## config.mk

```make
export PLATFORM = asap7
export DESIGN_NAME = change_dispenser
export DESIGN_NICKNAME = d
export VERILOG_FILES = /design/src/rtl/change_dispenser.sv
export SDC_FILE = /design/constraint.sdc
export NUM_CORES = 1
export LEC_CHECK = 0
export ABC_CLOCK_PERIOD_IN_PS = 320
export BUFFER_PORTS_ARGS = -buffer_cell BUFx2_ASAP7_75t_R
export CAP_MARGIN = 10
export CORE_MARGIN = 0.75
export CORE_UTILIZATION = 39
export CORNER = BC
export DETAILED_ROUTE_END_ITERATION = 10
export PLACE_DENSITY_LB_ADDON = 0.12
export SYNTH_ARGS = -nofsm -noshare
export SYNTH_HDL_FRONTEND = slang
export SYNTH_SLANG_ARGS = --single-unit
export TNS_END_PERCENT = 1
```

## constraint.sdc

```tcl
# times in ps, capacitances in fF
create_clock -name clk -period 320 [get_ports clk]
set_input_delay 80 -clock clk [delete_from_list [all_inputs] [get_ports clk]]
set_output_delay 80 -clock clk [all_outputs]
set_load 1 [all_outputs]
```

## src/rtl/change_dispenser.sv

```systemverilog
// change_dispenser: pays out a change amount as coins, largest denomination first.
// Ports: clk/reset (async, active high); start/amount/abort from the vending FSM;
//   coin_valid/coin_type/coin_ready handshake to the ejector; busy/done/aborted/err status;
//   remaining/residue/counts ({dollars,quarters,dimes,nickels}) for the display path.
// Latency: start edge -> first coin offer after 2 edges. Backpressure: the offer holds until coin_ready.
module change_dispenser #(
   parameter int MAX_AMOUNT = 500,
   parameter int GAP_CYCLES = 4
) (
   input  logic        clk,
   input  logic        reset,
   input  logic        start,
   input  logic [8:0]  amount,
   input  logic        abort,
   output logic        coin_valid,
   output logic [1:0]  coin_type,
   input  logic        coin_ready,
   output logic        busy,
   output logic        done,
   output logic        aborted,
   output logic        err,
   output logic [8:0]  remaining,
   output logic [2:0]  residue,
   output logic [15:0] counts
);

   typedef enum logic [2:0] {S_IDLE, S_SELECT, S_OFFER, S_GAP, S_FINISH} state_t;

   // The gap counter is loaded with GAP_CYCLES-1 and counts down to zero, so it
   // only ever needs to hold GAP_CYCLES-1.
   localparam int GW = (GAP_CYCLES > 1) ? $clog2(GAP_CYCLES) : 1;
   localparam logic [GW-1:0] GAP_LOAD = GW'((GAP_CYCLES > 0) ? GAP_CYCLES - 1 : 0);
   localparam logic [9:0] MAX_L = 10'(MAX_AMOUNT);

   function automatic logic [8:0] denom_val(input logic [1:0] t);
      case (t)
         2'd0:    return 9'd100;
         2'd1:    return 9'd25;
         2'd2:    return 9'd10;
         default: return 9'd5;
      endcase
   endfunction

   state_t        state_q, state_d;
   logic          coin_valid_q, coin_valid_d;
   logic [1:0]    coin_type_q, coin_type_d;
   logic          aborted_q, aborted_d;
   logic          err_q, err_d;
   logic [8:0]    remaining_q, remaining_d;
   logic [2:0]    residue_q, residue_d;
   logic [15:0]   counts_q, counts_d;
   logic [GW-1:0] gap_q, gap_d;

   always_ff @(posedge clk or posedge reset) begin
      if (reset) begin
         state_q      <= S_IDLE;
         coin_valid_q <= 1'b0;
         coin_type_q  <= 2'd0;
         aborted_q    <= 1'b0;
         err_q        <= 1'b0;
         remaining_q  <= 9'd0;
         residue_q    <= 3'd0;
         counts_q     <= 16'd0;
         gap_q        <= '0;
      end else begin
         state_q      <= state_d;
         coin_valid_q <= coin_valid_d;
         coin_type_q  <= coin_type_d;
         aborted_q    <= aborted_d;
         err_q        <= err_d;
         remaining_q  <= remaining_d;
         residue_q    <= residue_d;
         counts_q     <= counts_d;
         gap_q        <= gap_d;
      end
   end

   always_comb begin
      state_d      = state_q;
      coin_valid_d = coin_valid_q;
      coin_type_d  = coin_type_q;
      aborted_d    = aborted_q;
      err_d        = 1'b0;
      remaining_d  = remaining_q;
      residue_d    = residue_q;
      counts_d     = counts_q;
      gap_d        = gap_q;

      case (state_q)
         S_IDLE: begin
            if (start) begin
               if ({1'b0, amount} > MAX_L) begin
                  err_d = 1'b1;
               end else begin
                  state_d     = S_SELECT;
                  remaining_d = amount;
                  counts_d    = 16'd0;
                  aborted_d   = 1'b0;
                  residue_d   = 3'(amount % 9'd5);
               end
            end
         end

         S_SELECT: begin
            if (abort) begin
               state_d   = S_FINISH;
               aborted_d = 1'b1;
            end else if (remaining_q < 9'd5) begin
               state_d = S_FINISH;
            end else begin
               // Greedy choice; the chosen value never exceeds remaining_q.
               if (remaining_q >= 9'd100)     coin_type_d = 2'd0;
               else if (remaining_q >= 9'd25) coin_type_d = 2'd1;
               else if (remaining_q >= 9'd10) coin_type_d = 2'd2;
               else                           coin_type_d = 2'd3;
               coin_valid_d = 1'b1;
               state_d      = S_OFFER;
            end
         end

         S_OFFER: begin
            if (coin_ready) begin
               remaining_d  = remaining_q - denom_val(coin_type_q);
               case (coin_type_q)
                  2'd0:    counts_d[15:12] = counts_q[15:12] + 4'd1;
                  2'd1:    counts_d[11:8]  = counts_q[11:8]  + 4'd1;
                  2'd2:    counts_d[7:4]   = counts_q[7:4]   + 4'd1;
                  default: counts_d[3:0]   = counts_q[3:0]   + 4'd1;
               endcase
               coin_valid_d = 1'b0;
               if (abort) begin
                  // The coin already left: count it, then stop.
                  state_d   = S_FINISH;
                  aborted_d = 1'b1;
               end else if (GAP_CYCLES == 0) begin
                  state_d = S_SELECT;
               end else begin
                  state_d = S_GAP;
                  gap_d   = GAP_LOAD;
               end
            end else if (abort) begin
               // Withdraw the pending offer without counting it.
               coin_valid_d = 1'b0;
               state_d      = S_FINISH;
               aborted_d    = 1'b1;
            end
         end

         S_GAP: begin
            if (abort) begin
               state_d   = S_FINISH;
               aborted_d = 1'b1;
            end else if (gap_q == '0) begin
               state_d = S_SELECT;
            end else begin
               gap_d = gap_q - 1'b1;
            end
         end

         S_FINISH: state_d = S_IDLE;

         default: state_d = S_IDLE;
      endcase
   end

   assign coin_valid = coin_valid_q;
   assign coin_type  = coin_type_q;
   assign busy       = (state_q != S_IDLE);
   assign done       = (state_q == S_FINISH);
   assign aborted    = aborted_q;
   assign err        = err_q;
   assign remaining  = remaining_q;
   assign residue    = residue_q;
   assign counts     = counts_q;

endmodule
```

* After elaboration in Yosys (flattened, before gate mapping)
Index checks and enable logic that the tools add are counted.
** Cells by class
- Div/mod/pow operators :: 1
- Mux-type cells :: 45
- Reduce and logical (&&, ||, !) cells :: 21
- Magnitude comparators :: 5
- Add/subtract/negate cells :: 6
- Equal/unequal tests :: 21
- Bitwise operators :: 3
** Operator list (count)
- two-way mux 16 bit :: 3
- two-way mux 9 bit :: 5
- one-hot mux 16 bit (2 select lines) :: 1
- two-way mux 3 bit :: 9
- AND reduction 5 bit :: 5
- one-hot mux 7 bit (3 select lines) :: 1
- != test 2 bit, second input constant :: 9
- one-hot mux 9 bit (2 select lines) :: 1
- adder 4 x 1 -> 4 bit, second input constant :: 4
- two-way mux 4 bit :: 4
- AND reduction 4 bit :: 4
- two-way mux 2 bit :: 6
- one-hot mux 3 bit (4 select lines) :: 1
- two-way mux 1 bit :: 11
- >= comparator 9 x 4 -> 1 bit, second input constant :: 1
- >= comparator 9 x 5 -> 1 bit, second input constant :: 1
- >= comparator 9 x 7 -> 1 bit, second input constant :: 1
- > comparator 9 bit, second input constant :: 1
- < comparator 9 x 3 -> 1 bit, second input constant :: 1
- modulo 9 x 3 -> 9 bit, second input constant :: 1
- subtractor 9 bit :: 1
- != test 2 x 1 -> 1 bit, second input constant :: 4
- nonzero test 2 bit :: 4
- == test 3 x 2 -> 1 bit, second input constant :: 2
- other kinds (14) :: 21
** Word-level totals
- Word-level logic and storage cells :: 114
- Flip-flop bits (word level) :: 38

* Logic depth before layout (Yosys ltp)
Gate-level depths: netlist (run 1).
- Depth in word-level cells :: 7
- Mapped depth :: 13
- Mapped depth without buffers :: 12

* Worst setup path after synthesis (run 1)
OpenSTA, ideal clock, no wires.
- Path type :: reg2reg
- Start point :: register coin_type_q[1] (netlist: coin_type[1])
- End point :: register remaining_q[6] (netlist: remaining[6])
- Buffers on the path :: 0
- Setup slack :: 19.0 ps
- Stages on the path, launching flop included :: 13
- Arrival :: 285.5 ps
- Path through :: DFFASRHQNx1 -> INVx1 -> NAND2x1 -> FAx1 -> FAx1 -> FAx1 -> AO21x1 -> AO22x1 -> NAND2x1 -> OA21x2 -> OR3x1 -> OAI21x1 -> AOI22x1
** Between the ends
- Longest elaborated chain between the ends :: 7
- Elaborated cells on any way between the ends :: 9
** RTL lines
- from (decl) :: RTL line 46 : logic [1:0] coin_type_q, coin_type_d;
- from (signal assigned) :: RTL line 68 : coin_type_q <= coin_type_d;
- == test 2 bit, or another cell as far along :: RTL line 36 : case (t)
- one-hot mux 7 bit (3 select lines) (*) :: RTL line 36
- two-way mux 9 bit (*) :: RTL line 122 : if (coin_ready) begin
- two-way mux 9 bit (*) :: RTL line 89 : case (state_q)
- subtractor 9 bit (*) :: RTL line 123 : remaining_d = remaining_q - denom_val(coin_type_q);
- two-way mux 9 bit (*) :: RTL line 122
- one-hot mux 9 bit (2 select lines) (*) :: RTL line 89
- to (signal assigned) :: RTL line 71 : remaining_q <= remaining_d;
- to (decl) :: RTL line 49 : logic [8:0] remaining_q, remaining_d;
Mark *: on every way between the ends. The rest lies on a longest branch, timed or not. The select of a mux whose other input is x is not followed.
A chain may end at the register's enable or synchronous reset.

* Final worst setup path (run 1)
Same ends and word-level chain as after synthesis.

==> flow_summary.toml, run 1 <==
[floorplanning]
fp.coreArea_um2 = 118
start_util_pct = 39.6
io_pins = 49
dieArea_um2 = 155
chipHeight_um = 12.4
die_x_um = 12.4
rows = 40

[clock_tree]
cts_tree = "done"
clkTransAtPathRegs_ps = 17
hold_buffers = 0
cts-buffers-inserted = 5
htreeDepth = 2
cts_sinks = 38
clkLatencyLatePin_ps = 42
clock_path_buffers = 2
root_buffer = "BUFx4"

[synth]
synth_cell_types = 43
syn_avg_cell_area_um2 = 0.126
synth_flop_cell = "DFFASRHQNx1"
synth_most_common_cell = "INVx1"
synth_seq_cells = 38
synth_top_area_cell = "DFFASRHQNx1"
synth-warning-count = 1
synth_top_area_share_pct = 30.9
ys_seq_area_share_pct = 30.9
synthTopCellsByArea = "DFFASRHQNx1 31%, AO21x1 6.6%, OA21x2 5.3%"
synth_cells = 370
synth_common_cells = "51 x INVx1, 38 x DFFASRHQNx1, 35 x AO21x1, 24 x AND3x1, 24 x OA21x2"
async_flop_share_pct = 100
syn_area_um2 = 46.6

[global_route]
globalRouteTotalUtil_pct = 7.89
grt_first_pass_wirelength_um = 1590
overflow = 0
grt_max_degree = 22
grt_pass1_vias = 3310

[place]
dp_hpwl_um = 743
port_buffers = 48
place_congestion = 0.557
dpl_cell_area_um2 = 53.7
placed_cells = 534

[hold_path]
hp-class = "reg2reg"

[setup_path]
worstSetupStartpointType = "flip-flop"
cp.required_ps = 348
reg2regPathDepth = 12
critPathCapture = "remaining[6]$_DFFE_PP0P_"
ff2ff_setup_slack_ps = 14
cp-startpoint = "coin_type[1]$_DFFE_PP0P_"
crit_path_max_fanout = 6
r2r-start = "coin_type[1]$_DFFE_PP0P_"
arrival_ps = 334
r2r-end = "remaining[6]$_DFFE_PP0P_"
criticalPathCategory = "reg2reg"
end_kind = "flip-flop"

[sta]
finalMaxSlewViolations = 0
clock-skew-final_ps = 2.16
report.final.setup_viol = 0
hold_viol = 0
maxSlewHeadroom_pct = 63.4
max_freq_mhz = 3270
fin_crit_sh_pct = 95.5
fin_crit_ps = 306
tightestPinTransition_ps = 117

[drt]
dr.pass1.iters = 3
vias = 3664
ant_nets = 0
routed_wl_um = 966
drt-initial-drc-count = 27
route.detailed.drc = 0
viasPerCell = 6.76
wl_m3_um = 476
drt-m2-wl_um = 404
m4_length_um = 57
routedWlPerCell_um = 1.78

[cells_and_area]
drive_above_1_share_pct = 32.9
final_net_count = 479
n_fill_cell = 685
fin_cells = 542
stdcell_area_um2 = 54.7
diodes = 0
area_delta_synth_final_pct = 17.3

[pwr]
p_per_area_mw_per_mm2 = 19800
total_power_mw = 1.08
p_leak_nw = 29.1
ir_drop_mv = 6.96

[run]
max_cap_viol_count = 0

[run_status]
status = "finished, final reports clean"
-- layout make-up --
| cell class | instances | area [um2] | share of cell area (%) |
|---|---|---|---|
| clock inverters | 1 | 0.0729 | 0.133 |
| flip-flops and latches | 38 | 14.4 | 26.4 |
| clock buffers | 6 | 0.685 | 1.25 |
| well taps | 80 | 2.33 | 4.27 |
| repair buffers | 69 | 5.34 | 9.76 |
| tie cells | 38 | 1.66 | 3.04 |
| multi-input cells | 257 | 27.8 | 50.8 |
| inverters | 53 | 2.39 | 4.37 |
-- layout by cell type (no fill, tap or decap), types with 3 or more instances in the layout --
cell type / count
OAI22x1: 3
AND4x1: 15
AOI21x1: 9
OA31x2: 4
BUFx2: 48
AND3x1: 24
AOI211x1: 3
AOI22x1: 10
OA211x2: 8
INVx1: 50
NAND2x1: 15
XNOR2x2: 6
OAI21x1: 18
DFFASRHQNx1: 38
BUFx4: 5
AND2x2: 18
OR3x1: 21
OR4x1: 5
TIEHIx1: 38
AO21x1: 35
OA21x2: 24
NOR2x1: 10
BUFx3: 21
OR2x2: 5
FAx1: 3
-- kinds of logic (layout without fill, tap and decap cells) --
kind of cell,after synthesis,after routing,synth area share (%)
XOR/XNOR,10,10,3.54
other,1,38,0.0939
adder cells (fa/ha/maj),4,4,1.60
AND/OR/NAND/NOR,121,121,24.0
AO/OA/AOI/OAI,122,122,30.3
buffers and inverters,74,129,9.51
flip-flops,38,38,30.9
-- registers in the layout, indices dropped and copies added, names as in the netlist --
signal,flops
counts,16
remaining,9
residue,3
state_q,3
coin_type,2
gap_q,2
aborted,1
coin_valid,1
err,1
-- metrics by stage --
step                setup TNS, ps  setup slack [ps]  hold slack, ps  util (%)
finish                          0              14.4            38.1      46.4
CTS                             0              12.3            38.6      46.3
global route               -0.618            -0.618            39.8      46.4
global placement                0              2.81            38.3      45.6
floorplan                       0              19.0            36.9         -
detailed placement              0              1.53            38.4      45.6
-- report_power, final --
group / leakage [nW] / internal (mW) / switching [mW]
sequential: 4.18 / 0.230 / 0.0782
combinational: 24.4 / 0.315 / 0.345
clock: 0.582 / 0.0532 / 0.0599
-- worst max-delay path, cell delays in order, from the launching register on --
cell	delay, ps
DFFASRHQNx1	44
INVx1	16
NAND2x2	21
FAx1	26
FAx1	39
FAx1	37
AO21x1	22
AO22x1	20
NAND2x1	8
OA21x2	20
OR3x1	15
OAI21x1	10
AOI22x1	11
-- repair_timing --
item | in CTS | in global routing
endpoints found under the setup margin | 0 | 1
setup buffers | 0 | 1
resized for setup | 0 | 2
-- worst min path at each step --
stage | start | to | cells past startpoint
3_3_place_gp | counts[15]$_DFFE_PP0P_ | counts[15]$_DFFE_PP0P_ | 1
3_5_place_dp | counts[15]$_DFFE_PP0P_ | counts[15]$_DFFE_PP0P_ | 1
5_1_grt | counts[15]$_DFFE_PP0P_ | counts[15]$_DFFE_PP0P_ | 1
4_1_cts | counts[15]$_DFFE_PP0P_ | counts[15]$_DFFE_PP0P_ | 1
6_report | counts[15]$_DFFE_PP0P_ | counts[15]$_DFFE_PP0P_ | 1
2_1_floorplan | counts[15]$_DFFE_PP0P_ | counts[15]$_DFFE_PP0P_ | 1
-- layer usage --
metal	part of all wire, %	global-route usage (%)
M3	49	16.2
M7	0	0
M5	2.7	2.23
M4	5.9	1.40
M2	42	18.7
M6	0	0
Power figures use the tool's default switching activity.
==> inputs of run 2 (changes only) <==
--- a/config.mk
+++ b/config.mk
@@ -16,4 +16,4 @@
 export SYNTH_ARGS = -nofsm -noshare
 export SYNTH_HDL_FRONTEND = slang
 export SYNTH_SLANG_ARGS = --single-unit
-export TNS_END_PERCENT = 1
+export TNS_END_PERCENT = 5
==> constraint.sdc (replaced) <==
# times in ps, capacitances in fF
create_clock -name clk -period 320 [get_ports clk]
set_input_delay 32 -clock clk [delete_from_list [all_inputs] [get_ports clk]]
set_output_delay 32 -clock clk [all_outputs]
set_load 1 [all_outputs]
==> flow_summary.toml, run 2 (synthesized netlist as in run 1, its figures left out) <==
[clock_tree]
htreeDepth = 2
hold_buffers = 0
cts_setup_buffers = 0
clkTransAtPathRegs_ps = 18
cts-buffers-inserted = 5
cts_sinks = 38
root_buffer = "BUFx4"
cts_tree = "done"
clkLatencyLatePin_ps = 42
cts_resized = 0
clock_path_buffers = 2

[cells_and_area]
largest_reg_flops = 16
drive_above_1_share_pct = 30.5
fin_cells = 529
diodes = 0
final_cell_mix = "51 x INVx1, 48 x BUFx2, 38 x DFFASRHQNx1, 38 x TIEHIx1, 35 x AO21x1"
area_delta_synth_final_pct = 15.1
final_common_cell = "INVx1"
final_net_count = 465
n_fill_cell = 664

[drt]
vias = 3641
route.detailed.drc = 0
routed_wl_um = 967
dr.pass1.iters = 4
viasPerCell = 6.88
ant_nets = 0
routedWlPerCell_um = 1.83
drt-initial-drc-count = 36

[setup_path]
ff2ff_setup_slack_ps = 20
end_kind = "flip-flop"
cp.required_ps = 349
criticalPathCategory = "reg2reg"
crit_path_max_fanout = 6
cp-startpoint = "coin_type[1]$_DFFE_PP0P_"
worstSetupStartpointType = "flip-flop"
r2r-start = "coin_type[1]$_DFFE_PP0P_"
arrival_ps = 329
reg2regPathDepth = 12

[sta]
fin_crit_ps = 300
hold_viol = 0
report.final.setup_viol = 0
max_freq_mhz = 3340
tightestPinTransition_ps = 94.2
finalMaxSlewViolations = 0
rsz0062_at_grt = "no"
tns_ps = 0
clock-skew-final_ps = 2.30
maxSlewHeadroom_pct = 70.6
fin_crit_sh_pct = 93.7

[hold_path]
holdPathStages = 3
hp-start = "abort"
hp-class = "in2reg"

[floorplanning]
chipHeight_um = 12.4
dieArea_um2 = 155
rows = 40
fp.coreArea_um2 = 118
die_x_um = 12.4
io_pins = 49
start_util_pct = 39.6

[run_status]
status = "finished, final reports clean"

[global_route]
grt_max_degree = 39
globalRouteTotalUtil_pct = 7.82
grt_first_pass_wirelength_um = 1570
grt_pass1_vias = 3299
overflow = 0

[pwr]
p_leak_nw = 28.4
ir_drop_mv = 7.34
p_per_area_mw_per_mm2 = 20400

[place]
placed_cells = 521
dp_hpwl_um = 726
port_buffers = 48
place_congestion = 0.553

[run]
max_cap_viol_count = 0
-- run 2: cell count changes in the layout (fill, tap and decap cells not counted) --
cell and change:
NAND2x1 +1, BUFx8 -1, INVx1 +1, INVx2 -1, BUFx12 +2, NAND2x2 -1
BUFx3 -14
-- run 2: path summary, 6_finish.rpt --
| check | to |
|---|---|
| max | remaining[6]$_DFFE_PP0P_ |
| min | gap_q[0]$_DFFE_PP0P_ |
| max reg2reg | remaining[6]$_DFFE_PP0P_ |
| min reg2reg | counts[15]$_DFFE_PP0P_ |
| max in group asynchronous | remaining[1]$_DFFE_PP0P_ |
| min in group asynchronous | counts[12]$_DFFE_PP0P_ |
-- run 2: cell type report --
class	instances	area (um2)	share of cell area, %
Sequential cell	38	14.4	26.8
Tap cell	80	2.33	4.35
Tie cell	38	1.66	3.10
Clock buffer	7	0.977	1.82
Clock inverter	1	0.0729	0.136
Multi-Input combinational cell	257	27.7	51.7
Inverter	53	2.38	4.43
Timing Repair Buffer	55	4.11	7.66
-- run 2: layer usage --
layer  GRT usage [%]  vias to the layer above  wire [um]
M7                 0                        -          0
M6                 0                        0          0
M3              16.0                      195        475
M1                 -                     1404          -
M4              1.32                       29         69
M2              18.6                     2013        396
M5              2.13                        0         26
-- run 2: per-stage QoR --
step / cell area, um2 / hold WS [ps] / util (%) / setup slack (ps) / total power [mW]
final: 53.7 / 9.60 / 45.5 / 20.3 / 1.09
after global placement: 52.6 / 38.2 / 44.7 / 27.0 / 0.954
after global routing: 53.7 / 8.46 / 45.5 / 6.93 / 1.14
after CTS: 53.7 / 8.86 / 45.5 / 19.0 / 1.10
after detailed placement: 52.6 / 38.2 / 44.7 / 22.7 / 0.954
after floorplan: 48.2 / 35.5 / - / 19.0 / 0.841
-- run 2: report_power, final --
| group | internal (mW) | switching [mW] |
|---|---|---|
| clock network | 0.0810 | 0.0629 |
| logic | 0.302 | 0.337 |
| registers | 0.230 | 0.0814 |
-- run 2: critical path, cell delays in order (launching register included) --
cell         delay, ps
DFFASRHQNx1         44
INVx1               13
NAND2x1             27
FAx1                27
FAx1                34
FAx1                34
AO21x1              21
AO22x1              21
NAND2x1              8
OA21x2              19
OR3x1               14
OAI21x1             10
AOI22x1             11
